===== src/rtl/pwm_breath_gen.sv =====
// Breathing-envelope duty source for the PWM LED stage: ramp up, hold, ramp down, hold.
// Latency: level/phase update on the tick edge; duty_cycle/cycle_done +1 clk with gamma.
// Backpressure: none; enable low freezes everything and clears the prescaler.
// Optional: define PWM_BREATH_GAMMA_EN for a registered square-law gamma stage.
module pwm_breath_gen #(
    parameter int PRESCALE   = 2048,
    parameter int STEP       = 1,
    parameter int HOLD_TICKS = 64,
    parameter int MAX_LEVEL  = 255
) (
    input  logic       clk,
    input  logic       rst,
    input  logic       enable,
    output logic [7:0] duty_cycle,
    output logic [1:0] phase,
    output logic       cycle_done
);

    localparam int PW = $clog2(PRESCALE);
    localparam int HW = (HOLD_TICKS > 1) ? $clog2(HOLD_TICKS) : 1;

    typedef enum logic [1:0] {
        HOLD_LOW  = 2'b00,
        RAMP_UP   = 2'b01,
        HOLD_HIGH = 2'b10,
        RAMP_DOWN = 2'b11
    } state_t;

    state_t         state;
    logic [PW-1:0]  pre_cnt;
    logic [HW-1:0]  hold_cnt;
    logic [7:0]     level;
    logic           done_raw;
    logic           tick;
    logic           hold_last;
    logic [8:0]     up_sum;

    // enable low takes priority over a pending tick
    assign tick      = enable && (pre_cnt == PW'(PRESCALE - 1));
    assign hold_last = (hold_cnt == HW'(HOLD_TICKS - 1));
    // 9-bit sum so the clamp sees overflow past 255 instead of a wrapped value
    assign up_sum    = {1'b0, level} + 9'(STEP);

    // prescaler: counts enabled clocks, parks at 0 while disabled
    always_ff @(posedge clk or posedge rst) begin
        if (rst) begin
            pre_cnt <= '0;
        end else if (!enable || tick) begin
            pre_cnt <= '0;
        end else begin
            pre_cnt <= pre_cnt + PW'(1);
        end
    end

    // envelope state machine, advances only on ticks
    always_ff @(posedge clk or posedge rst) begin
        if (rst) begin
            state    <= HOLD_LOW;
            level    <= 8'd0;
            hold_cnt <= '0;
            done_raw <= 1'b0;
        end else begin
            done_raw <= 1'b0;
            if (tick) begin
                case (state)
                    HOLD_LOW: begin
                        if (hold_last) begin
                            hold_cnt <= '0;
                            state    <= RAMP_UP;
                        end else begin
                            hold_cnt <= hold_cnt + HW'(1);
                        end
                    end
                    RAMP_UP: begin
                        if (up_sum >= 9'(MAX_LEVEL)) begin
                            level <= 8'(MAX_LEVEL);
                            state <= HOLD_HIGH;
                        end else begin
                            level <= up_sum[7:0];
                        end
                    end
                    HOLD_HIGH: begin
                        if (hold_last) begin
                            hold_cnt <= '0;
                            state    <= RAMP_DOWN;
                        end else begin
                            hold_cnt <= hold_cnt + HW'(1);
                        end
                    end
                    RAMP_DOWN: begin
                        // compare before subtracting so the level never underflows
                        if (level <= 8'(STEP)) begin
                            level    <= 8'd0;
                            state    <= HOLD_LOW;
                            done_raw <= 1'b1;
                        end else begin
                            level <= level - 8'(STEP);
                        end
                    end
                    default: state <= HOLD_LOW;
                endcase
            end
        end
    end

    assign phase = state;

`ifdef PWM_BREATH_GAMMA_EN
    logic [7:0] duty_q;
    logic       done_q;

    // square-law gamma, rounded up so only level 0 maps to 0; done delayed to stay aligned
    always_ff @(posedge clk or posedge rst) begin
        if (rst) begin
            duty_q <= 8'd0;
            done_q <= 1'b0;
        end else begin
            duty_q <= 8'(((16'(level) * 16'(level)) + 16'd255) >> 8);
            done_q <= done_raw;
        end
    end

    assign duty_cycle = duty_q;
    assign cycle_done = done_q;
`else
    assign duty_cycle = level;
    assign cycle_done = done_raw;
`endif

endmodule

===== config.mk =====
export PLATFORM = ihp-sg13g2
export DESIGN_NAME = pwm_breath_gen
export DESIGN_NICKNAME = d
export VERILOG_FILES = /design/src/rtl/pwm_breath_gen.sv
export SDC_FILE = /design/constraint.sdc
export NUM_CORES = 1
export LEC_CHECK = 0
export ABC_CLOCK_PERIOD_IN_PS = 1400
export BUFFER_PORTS_ARGS = -buffer_cell sg13g2_buf_2
export CAP_MARGIN = 20
export CORE_ASPECT_RATIO = 1.1
export CORE_MARGIN = 22
export CORE_UTILIZATION = 30
export CTS_CLUSTER_SIZE = 7
export DETAILED_ROUTE_END_ITERATION = 10
export PLACE_DENSITY_LB_ADDON = 0.25
export SLEW_MARGIN = 0
export SYNTH_ARGS = -nofsm -noshare
export SYNTH_HDL_FRONTEND = slang
export SYNTH_SLANG_ARGS = --single-unit
export TNS_END_PERCENT = 10

===== constraint.sdc =====
create_clock -name clk -period 1.4 [get_ports clk]
set_input_delay 0.07 -clock clk [delete_from_list [all_inputs] [get_ports clk]]
set_output_delay 0.07 -clock clk [all_outputs]
set_load 0.02 [all_outputs]

==> results of run 1 <==
[flip-flops by register name (all words and copies together) (netlist names)]
| register | flops |
|---|---|
| duty_cycle | 8 |
| hold_cnt | 6 |
| pre_cnt | 11 |
| cycle_done | 1 |
| phase | 2 |
[cells in the mapped netlist]
cell | number | area [um^2]
dfrbpq_1 | 28 | 1370
or2_2 | 3 | 32.7
xor2_1 | 7 | 102
or2_1 | 2 | 18.1
buf_8 | 1 | 23.6
nor3_2 | 1 | 16.3
a221oi_1 | 2 | 29.0
buf_1 | 5 | 36.3
a21o_1 | 2 | 25.4
and4_2 | 1 | 16.3
nand4_1 | 6 | 65.3
a22oi_1 | 2 | 21.7
and4_1 | 3 | 43.5
o21ai_1 | 16 | 145
mux2_1 | 1 | 18.1
xnor2_1 | 10 | 145
nor3_1 | 7 | 63.5
nand3_1 | 8 | 72.6
nor2_1 | 16 | 116
nor4_1 | 2 | 21.8
nand2_1 | 11 | 79.8
nand3b_1 | 1 | 12.7
inv_1 | 10 | 54.4
nor2_2 | 1 | 10.9
a21oi_1 | 11 | 99.8
and2_1 | 8 | 72.6
nand2b_1 | 3 | 27.2
and3_1 | 2 | 25.4
nor2b_1 | 5 | 45.4
or3_1 | 4 | 50.8
[worst min-delay path by stage]
stage                start       endpoint  slack [ns]
3_3_place_gp   hold_cnt[5]    hold_cnt[5]        0.27
3_5_place_dp   hold_cnt[5]    hold_cnt[5]        0.27
6_report               rst  duty_cycle[1]        0.20
2_1_floorplan  hold_cnt[2]    hold_cnt[2]        0.26
5_1_grt                rst  duty_cycle[1]        0.21
4_1_cts                rst  duty_cycle[1]        0.20
[layout by cell type (no fill, tap or decap), types with 5 or more instances in the layout]
master,instances
nand2_1,11
and2_1,8
dfrbpq_1,28
nor3_1,7
a21oi_1,11
buf_1,15
nand4_1,6
nor2b_1,5
nand3_1,8
xnor2_1,10
nor2_1,16
buf_2,15
buf_4,5
xor2_1,7
o21ai_1,16
inv_1,10
[where the power goes]
| group | switching, mW | internal, mW | total [mW] |
|---|---|---|---|
| Sequential | 0.00440 | 1.07 | 1.08 |
| Clock | 0.164 | 0.132 | 0.297 |
| Combinational | 0.0165 | 0.00754 | 0.0240 |
[logic make-up (layout without fill, tap and decap cells)]
logic type                after synthesis  in the layout  share of synthesized area (%)
muxes                                   1              1                          0.634
AOI/OAI and AO/OA                      33             33                           11.2
xor gates and xnor gates               17             17                           8.62
buffers and inverters                  16             45                           3.99
and+or+nand+nor                        84             84                           27.6
DFF                                    28             28                           47.9
[metrics by stage]
step	hold slack (ns)	std cells	power, mW	cell area, um^2
2_1_floorplan	0.256	179	1.11	2860
3_3_place_gp	0.271	203	1.12	3050
3_5_place_dp	0.273	203	1.12	3050
4_1_cts	0.202	208	1.41	3120
5_1_grt	0.213	208	1.44	3120
6_report	0.197	208	1.40	3120
[layer usage]
layer | wire length (um) | track usage, %
Metal5 | 0 | 0
Metal4 | 42 | 0
Metal3 | 2130 | 5.54
Metal2 | 2480 | 8.17
[layout make-up]
cell class	count	area, um^2	share of cell area (%)
multi-input combinational	135	1380	44.1
sequential	28	1370	44.0
timing repair buffer	30	245	7.85
clock buffer	5	72.6	2.33
inverter	10	54.4	1.74
==> flow_metrics.env, run 1 <==
export IMPL_status="finished clean"
export IMPL_cts_resized=0
export IMPL_taps=0
export IMPL_postCtsHoldBufs=0
export IMPL_area_delta_synth_final_pct=9.00
export IMPL_ys_ff_latch=28
export IMPL_preCtsSetupSlack_ns=0.178
export IMPL_cts_max_path_buffers=2
export IMPL_synth_warnings=1
export IMPL_clkTransAtPathRegs_ns=0.05
export IMPL_utilization_pct=34.3
export IMPL_crit_path_cell_trace="and4_1 > and2_1 > nand3_1 > nor3_1 > xor2_1"
export IMPL_cts_root_buf="buf_4"
export IMPL_rrSetupSlack_ns=0.19
export IMPL_maxCapViolations=0
export IMPL_synth_area_per_cell_um2=16.0
export IMPL_via_per_inst=6.20
export IMPL_grt_pass1_vias=1326
export IMPL_hpwl_um=3580
export IMPL_h_tree_depth=2
export IMPL_num_rows=26
export IMPL_syn_area_um2=2860
export IMPL_drv_fanout=0
export IMPL_critPathKind="reg2reg"
export IMPL_dieWidth_um=137
export IMPL_worst_slew_pin_slew_ns=0.287
export IMPL_fmax_mhz=823
export IMPL_antenna_found_initial=0
export IMPL_slowest_delay_ns=0.23
export IMPL_final_setup_skew_ns=0.00468
export IMPL_core_um2=9100
export IMPL_synth_cell_type_count=30
export IMPL_setup_ws_ns=0.185
export IMPL_p_leak_nw=382
export IMPL_final_fill_count=606
export IMPL_dieArea_um2=20100
export IMPL_slew_viol_final=0
export IMPL_numCtsBuffers=5
export IMPL_clock_latency_ns=0.20
export IMPL_synth_nets=182
export IMPL_drive_gt1_share_pct=12.5
export IMPL_setup_worst_path_end="hold_cnt[2]"
export IMPL_reg2reg_depth=5
export IMPL_finalHoldViolCount=0
export IMPL_cp_start_kind="flip-flop"
export IMPL_grt_setup_unrepaired="no"
export IMPL_slew_headroom_pct=88.6
export IMPL_cts_tree="done"
export IMPL_cp_end_kind="flip-flop"
export IMPL_wirelength_um=4650
export IMPL_dr_pass1_iters=4
export IMPL_remaining_drc_errors=0
export IMPL_io_buffers=13
export IMPL_grt_max_degree=9
export IMPL_critPathSlowestCell="nand3_1"
export IMPL_hold_class="in2async"
export IMPL_clock_sinks=28
export IMPL_die_height_um=146
export IMPL_period_share_pct=86.8
export IMPL_synth_seq_area_share_pct=47.9
export IMPL_nets=213
export IMPL_vias=1289
export IMPL_grt_usage_pct=3.35
export IMPL_worstSetupStartpoint="pre_cnt[1]"
export IMPL_drtIter0Drc=58
export IMPL_grt_pass1_wl_um=7780
export IMPL_finalCriticalPeriod_ns=1.21
export IMPL_finalWeightedCongestion=0.476
export IMPL_synthCells=179
export IMPL_r2r_start="pre_cnt[1]"
export IMPL_antenna_cells=0
export IMPL_start_util_pct=31.4
export IMPL_ant_nets=0
export IMPL_wl_per_cell_um=22.4
export IMPL_r2r_end="hold_cnt[2]"
export IMPL_cp_arrival_ns=1.29
export IMPL_gr_total_overflow=0
export IMPL_cp_num_buf_inv=0
export IMPL_setup_viol=0
export IMPL_path_max_fanout=6
export IMPL_boundaryPins=14
export IMPL_cp_top_family="simple AND/OR/NAND/NOR gates"
export IMPL_ir_worst_vdd_uv=2930
export IMPL_cts_setup_buffers=0
export IMPL_required_ns=1.47
export IMPL_tns_ns=0
export IMPL_crit_cells=5
export IMPL_power_density_nw_per_um2=448
Power figures use the tool's default switching activity.
==> run 2: changes to the inputs <==
--- a/config.mk
+++ b/config.mk
@@ -6,7 +6,7 @@
 export NUM_CORES = 1
 export LEC_CHECK = 0
 export ABC_CLOCK_PERIOD_IN_PS = 1400
-export BUFFER_PORTS_ARGS = -buffer_cell sg13g2_buf_2
+export BUFFER_PORTS_ARGS = -buffer_cell sg13g2_buf_4
 export CAP_MARGIN = 20
 export CORE_ASPECT_RATIO = 1.1
 export CORE_MARGIN = 22
==> run 2 against run 1 <==
  * Sequential share of layout area shrank 0.75 points
  * Maximum frequency down 4.4%
  * Utilization grew 0.60 points
  * Final cell count shrank 0.96%
  * Die area unchanged
  * First-iteration DRC count is 8.6% lower
  * Non-clock buffer count is 2 lower
  * Critical path type unchanged
  * Critical endpoint unchanged
  * Largest cell class unchanged
  * Largest power group unchanged
==> flow_metrics.env, run 2 (same netlist as run 1, synthesis figures left out) <==
export IMPL_status="finished clean"
export IMPL_preCtsSetupSlack_ns=0.120
export IMPL_hpwl_um=3560
export IMPL_grt_pass1_wl_um=7960
export IMPL_wl_per_cell_um=22.9
export IMPL_path_max_fanout=7
export IMPL_grt_setup_unrepaired="no"
export IMPL_vias=1292
export IMPL_grt_max_degree=9
export IMPL_postCtsHoldBufs=0
export IMPL_tns_ns=0
export IMPL_multi_input_area_um2=1380
export IMPL_drv_fanout=0
export IMPL_slowest_delay_ns=0.25
export IMPL_critPathSlowestCell="and4_1"
export IMPL_numCtsBuffers=5
export IMPL_antenna_found_initial=0
export IMPL_cts_setup_buffers=0
export IMPL_reg2reg_depth=5
export IMPL_drt_metal2_wl_um=2510
export IMPL_final_common_cell="dfrbpq_1"
export IMPL_slew_viol_final=0
export IMPL_ir_worst_vdd_uv=4090
export IMPL_h_tree_depth=2
export IMPL_cp_num_buf_inv=0
export IMPL_finalCriticalPeriod_ns=1.27
export IMPL_required_ns=1.48
export IMPL_grt_usage_pct=3.44
export IMPL_critPathKind="reg2reg"
export IMPL_slew_headroom_pct=88.9
export IMPL_p_leak_nw=379
export IMPL_taps=0
export IMPL_io_buffers=13
export IMPL_grt_pass1_vias=1372
export IMPL_cts_root_buf="buf_4"
export IMPL_drtIter0Drc=53
export IMPL_dr_pass1_iters=4
export IMPL_clock_latency_ns=0.20
export IMPL_cp_top_family="simple AND/OR/NAND/NOR gates"
export IMPL_wirelength_um=4710
export IMPL_hold_class="in2async"
export IMPL_final_fill_count=608
export IMPL_r2r_end="hold_cnt[2]"
export IMPL_fin_cells=206
export IMPL_r2r_start="pre_cnt[0]"
export IMPL_dr_wl_metal4_um=41
export IMPL_setup_viol=0
export IMPL_die_height_um=146
export IMPL_ant_nets=0
export IMPL_num_rows=26
export IMPL_power_density_nw_per_um2=443
export IMPL_top_register="pre_cnt"
export IMPL_setup_ws_ns=0.129
export IMPL_seq_area_um2=1370
export IMPL_cts_max_path_buffers=2
export IMPL_cp_arrival_ns=1.35
export IMPL_crit_path_cell_trace="and4_1 > and2_1 > nand3_1 > nor3_1 > xor2_1"
export IMPL_rrSetupSlack_ns=0.13
export IMPL_cts_resized=0
export IMPL_dieWidth_um=137
export IMPL_final_setup_skew_ns=0.00850
export IMPL_maxCapViolations=0
export IMPL_boundaryPins=14
export IMPL_nets=211
export IMPL_clock_sinks=28
export IMPL_finalWeightedCongestion=0.478
export IMPL_cp_end_kind="flip-flop"
export IMPL_area_delta_synth_final_pct=10.9
export IMPL_worst_slew_pin_slew_ns=0.279
export IMPL_drive_gt1_share_pct=12.1
export IMPL_core_um2=9100
export IMPL_dr_wl_metal3_um=2160
export IMPL_remaining_drc_errors=0
export IMPL_antenna_cells=0
export IMPL_via_per_inst=6.27
export IMPL_period_share_pct=90.8
export IMPL_gr_total_overflow=0
export IMPL_cts_tree="done"
export IMPL_dp_cells=201
export IMPL_fmax_mhz=787
export IMPL_start_util_pct=31.4
export IMPL_clkTransAtPathRegs_ns=0.06
export IMPL_finalHoldViolCount=0
export IMPL_largest_register_ffs=11
export IMPL_cp_start_kind="flip-flop"
export IMPL_dieArea_um2=20100
export IMPL_final_cell_mix="dfrbpq_1, buf_4, o21ai_1, nor2_1, buf_1"
[run 2: cell types whose count changed in the layout (fill, tap and decap cells not counted)]
cell   previous run  this run
buf_2            15         1
buf_4             5        18
buf_1            15        14
[run 2: per-stage QoR]
step                hold WS [ns]  area [um^2]  total power, mW  util (%)
floorplan                  0.256         2860             1.11         -
global placement           0.269         3100             1.12      34.1
detailed placement         0.271         3100             1.12      34.1
CTS                        0.184         3180             1.42      34.9
global route               0.181         3180             1.45      34.9
finish                     0.185         3180             1.41      34.9
[run 2: area by class of cell]
type	count	share of cell area, %
Inverter	10	1.71
Timing Repair Buffer	28	9.43
Multi-Input combinational cell	135	43.4
Sequential cell	28	43.2
Clock buffer	5	2.29
[run 2: worst max-delay path by stage]
stage	from	endpoint	slack, ns	cells after the start
6_report	pre_cnt[0]	hold_cnt[2]	0.13	5
5_1_grt	pre_cnt[0]	hold_cnt[2]	0.0002	5
4_1_cts	pre_cnt[0]	hold_cnt[2]	0.11	5
3_5_place_dp	pre_cnt[0]	hold_cnt[2]	0.12	5
3_3_place_gp	pre_cnt[0]	hold_cnt[2]	0.17	5
2_1_floorplan	phase[0]	duty_cycle[6]	0.24	5
[run 2: routing by layer]
layer   part of all wire [%]  vias to the layer above  GRT usage, %
Metal4                  0.87                        0             0
Metal1                     -                      695             -
Metal2                    53                      587          8.41
Metal5                     0                        -             0
Metal3                    46                       10          5.70
[run 2: power by group]
group          switching [mW]  internal [mW]
registers             0.00427           1.07
logic                  0.0169        0.00875
clock network           0.171          0.132
==> run 3: changes to the inputs <==
--- a/config.mk
+++ b/config.mk
@@ -9,11 +9,12 @@
 export BUFFER_PORTS_ARGS = -buffer_cell sg13g2_buf_4
 export CAP_MARGIN = 20
 export CORE_ASPECT_RATIO = 1.1
-export CORE_MARGIN = 22
+export CORE_MARGIN = 35
 export CORE_UTILIZATION = 30
 export CTS_CLUSTER_SIZE = 7
 export DETAILED_ROUTE_END_ITERATION = 10
 export PLACE_DENSITY_LB_ADDON = 0.25
+export SETUP_SLACK_MARGIN = 0.4
 export SLEW_MARGIN = 0
 export SYNTH_ARGS = -nofsm -noshare
 export SYNTH_HDL_FRONTEND = slang
==> run 3 against run 2 <==
  * Sequential power about the same
  * Critical endpoint is now duty_cycle[5]
  * Clock skew down 0.0014 ns
  * Total power up 2.4%
  * Clock power up 9.5%
  * Count of clock-buffer cells in the layout up 3
  * Via count up 5.7%
  * Routed wire length up 8.0%
  * Critical path depth up 1
  * Sequential cell count unchanged
==> flow_metrics.env, run 3 (same netlist as run 1, synthesis figures left out) <==
export IMPL_nets=227
export IMPL_clock_sinks=28
export IMPL_final_setup_skew_ns=0.00714
export IMPL_dr_wl_metal3_um=2200
export IMPL_final_common_cell="buf_1"
export IMPL_io_buffers=13
export IMPL_worstSetupStartpoint="pre_cnt[4]"
export IMPL_slew_headroom_pct=90.6
export IMPL_r2r_end="duty_cycle[5]"
export IMPL_cts_tree="done"
export IMPL_drt_metal2_wl_um=2810
export IMPL_top_register="pre_cnt"
export IMPL_wl_per_cell_um=22.6
export IMPL_drive_gt1_share_pct=23.6
export IMPL_maxCapViolations=0
export IMPL_finalHoldViolCount=0
export IMPL_die_height_um=172
export IMPL_power_density_nw_per_um2=419
export IMPL_switching_power_mw=0.198
export IMPL_drv_fanout=0
export IMPL_boundaryPins=14
export IMPL_period_share_pct=80.0
export IMPL_rrSetupSlack_ns=0.28
export IMPL_cts_root_buf="buf_4"
export IMPL_wirelength_um=5090
export IMPL_via_per_inst=6.07
export IMPL_vias=1366
export IMPL_hold_class="in2reg"
export IMPL_hpwl_um=3680
export IMPL_cp_end_kind="flip-flop"
export IMPL_start_util_pct=31.4
export IMPL_final_cell_mix="buf_1, buf_4, o21ai_1, dfrbpq_1, nor2_1"
export IMPL_critPathKind="reg2reg"
export IMPL_largest_register_ffs=11
export IMPL_num_rows=26
export IMPL_cp_start_kind="flip-flop"
export IMPL_setup_viol=0
export IMPL_postCtsHoldBufs=0
export IMPL_slew_viol_final=0
export IMPL_p_clk_share_pct=23.2
export IMPL_cp_arrival_ns=1.21
export IMPL_clock_latency_ns=0.20
export IMPL_grt_pass1_vias=1370
export IMPL_crit_cells=6
export IMPL_h_tree_depth=2
export IMPL_cp_num_buf_inv=1
export IMPL_cp_top_family="simple AND/OR/NAND/NOR gates"
export IMPL_gr_total_overflow=0
export IMPL_antenna_cells=0
export IMPL_finalCriticalPeriod_ns=1.12
export IMPL_p_int_mw=1.24
export IMPL_grt_setup_unrepaired="yes"
export IMPL_reg2reg_depth=6
export IMPL_slowest_delay_ns=0.20
export IMPL_clkTransAtPathRegs_ns=0.06
export IMPL_share_comb_of_total_power_pct=1.9
export IMPL_setup_worst_path_end="duty_cycle[5]"
export IMPL_tns_ns=0
export IMPL_dieArea_um2=28100
export IMPL_critPathSlowestCell="dfrbpq_2"
export IMPL_grt_max_degree=9
export IMPL_required_ns=1.49
export IMPL_ir_worst_vdd_uv=2870
export IMPL_worst_slew_pin_slew_ns=0.236
export IMPL_core_um2=9100
export IMPL_numCtsBuffers=5
export IMPL_p_seq_share_pct=74.9
export IMPL_p_leak_nw=370
export IMPL_area_delta_synth_final_pct=19.8
export IMPL_r2r_start="pre_cnt[4]"
export IMPL_ant_nets=0
export IMPL_dieWidth_um=163
export IMPL_remaining_drc_errors=0
export IMPL_dr_wl_metal4_um=79
export IMPL_fmax_mhz=893
export IMPL_netSwitchingFraction_pct=13.8
export IMPL_drtIter0Drc=66
export IMPL_design_power_total_mw=1.44
export IMPL_path_max_fanout=5
export IMPL_status="finished clean"
export IMPL_crit_path_cell_trace="and4_2 > nand4_1 > buf_2 > or2_2 > a21oi_2 > mux2_1"
export IMPL_finalWeightedCongestion=0.473
export IMPL_cts_max_path_buffers=2
export IMPL_grt_usage_pct=2.48
export IMPL_grt_pass1_wl_um=8030
export IMPL_antenna_found_initial=0
export IMPL_dr_pass1_iters=4
export IMPL_taps=0
run 3: cell count changes in the layout (fill, tap and decap cells not counted), sizes merged:
cell | previous run | this run
buf | 33 | 52
run 3: per-stage QoR:
step | setup slack [ns] | hold WS, ns | cells | area (um^2) | utilization (%)
after floorplan | 0.269 | 0.256 | 179 | 2890 | -
after global placement | 0.185 | 0.239 | 199 | 3110 | 34.2
after detailed placement | 0.143 | 0.240 | 199 | 3110 | 34.2
after CTS | 0.319 | 0.0316 | 217 | 3350 | 36.8
after global routing | 0.253 | 0.0188 | 225 | 3430 | 37.7
final | 0.280 | 0.0397 | 225 | 3430 | 37.7
run 3: area by class of cell:
class	count	area [um^2]
clock buffer	8	94.3
fill	586	5680
inverter	10	54.4
multi-input combinational	135	1440
sequential	28	1390
timing repair buffer	44	450
run 3: how the worst min path moves through the flow:
stage	slack, ns	to	depth (start not counted)	from
floorplan	0.26	hold_cnt[2]	1	hold_cnt[2]
CTS	0.03	pre_cnt[9]	2	enable
detailed placement	0.24	pre_cnt[9]	2	enable
global route	0.02	pre_cnt[9]	2	enable
finish	0.04	pre_cnt[9]	2	enable
global placement	0.24	pre_cnt[9]	2	enable
run 3: worst reg2reg max path: stages (launching register included):
cell	delay (ns)
dfrbpq_2	0.20
and4_2	0.20
nand4_1	0.13
buf_2	0.12
or2_2	0.18
a21oi_2	0.07
mux2_1	0.10
run 3: power by group through the flow:
stage	logic (mW)	clock network [mW]	registers [mW]
6_report	0.0273	0.333	1.08
5_1_grt	0.0307	0.379	1.08
4_1_cts	0.0278	0.351	1.08
3_5_place_dp	0.0259	0	1.09
3_3_place_gp	0.0260	0	1.09
2_1_floorplan	0.0158	0	1.09
run 3: metal layers:
layer	vias to the layer above	share of wire, %	GRT usage (%)
Metal4	0	1.6	0
Metal5	-	0	0
Metal3	13	43	3.77
Metal1	735	-	-
Metal2	618	55	6.47
run 3: repair_timing:
action,CTS,global route
resized for setup,16,6
endpoints found under the setup margin,23,22
pin swaps,4,8
setup buffers,10,8
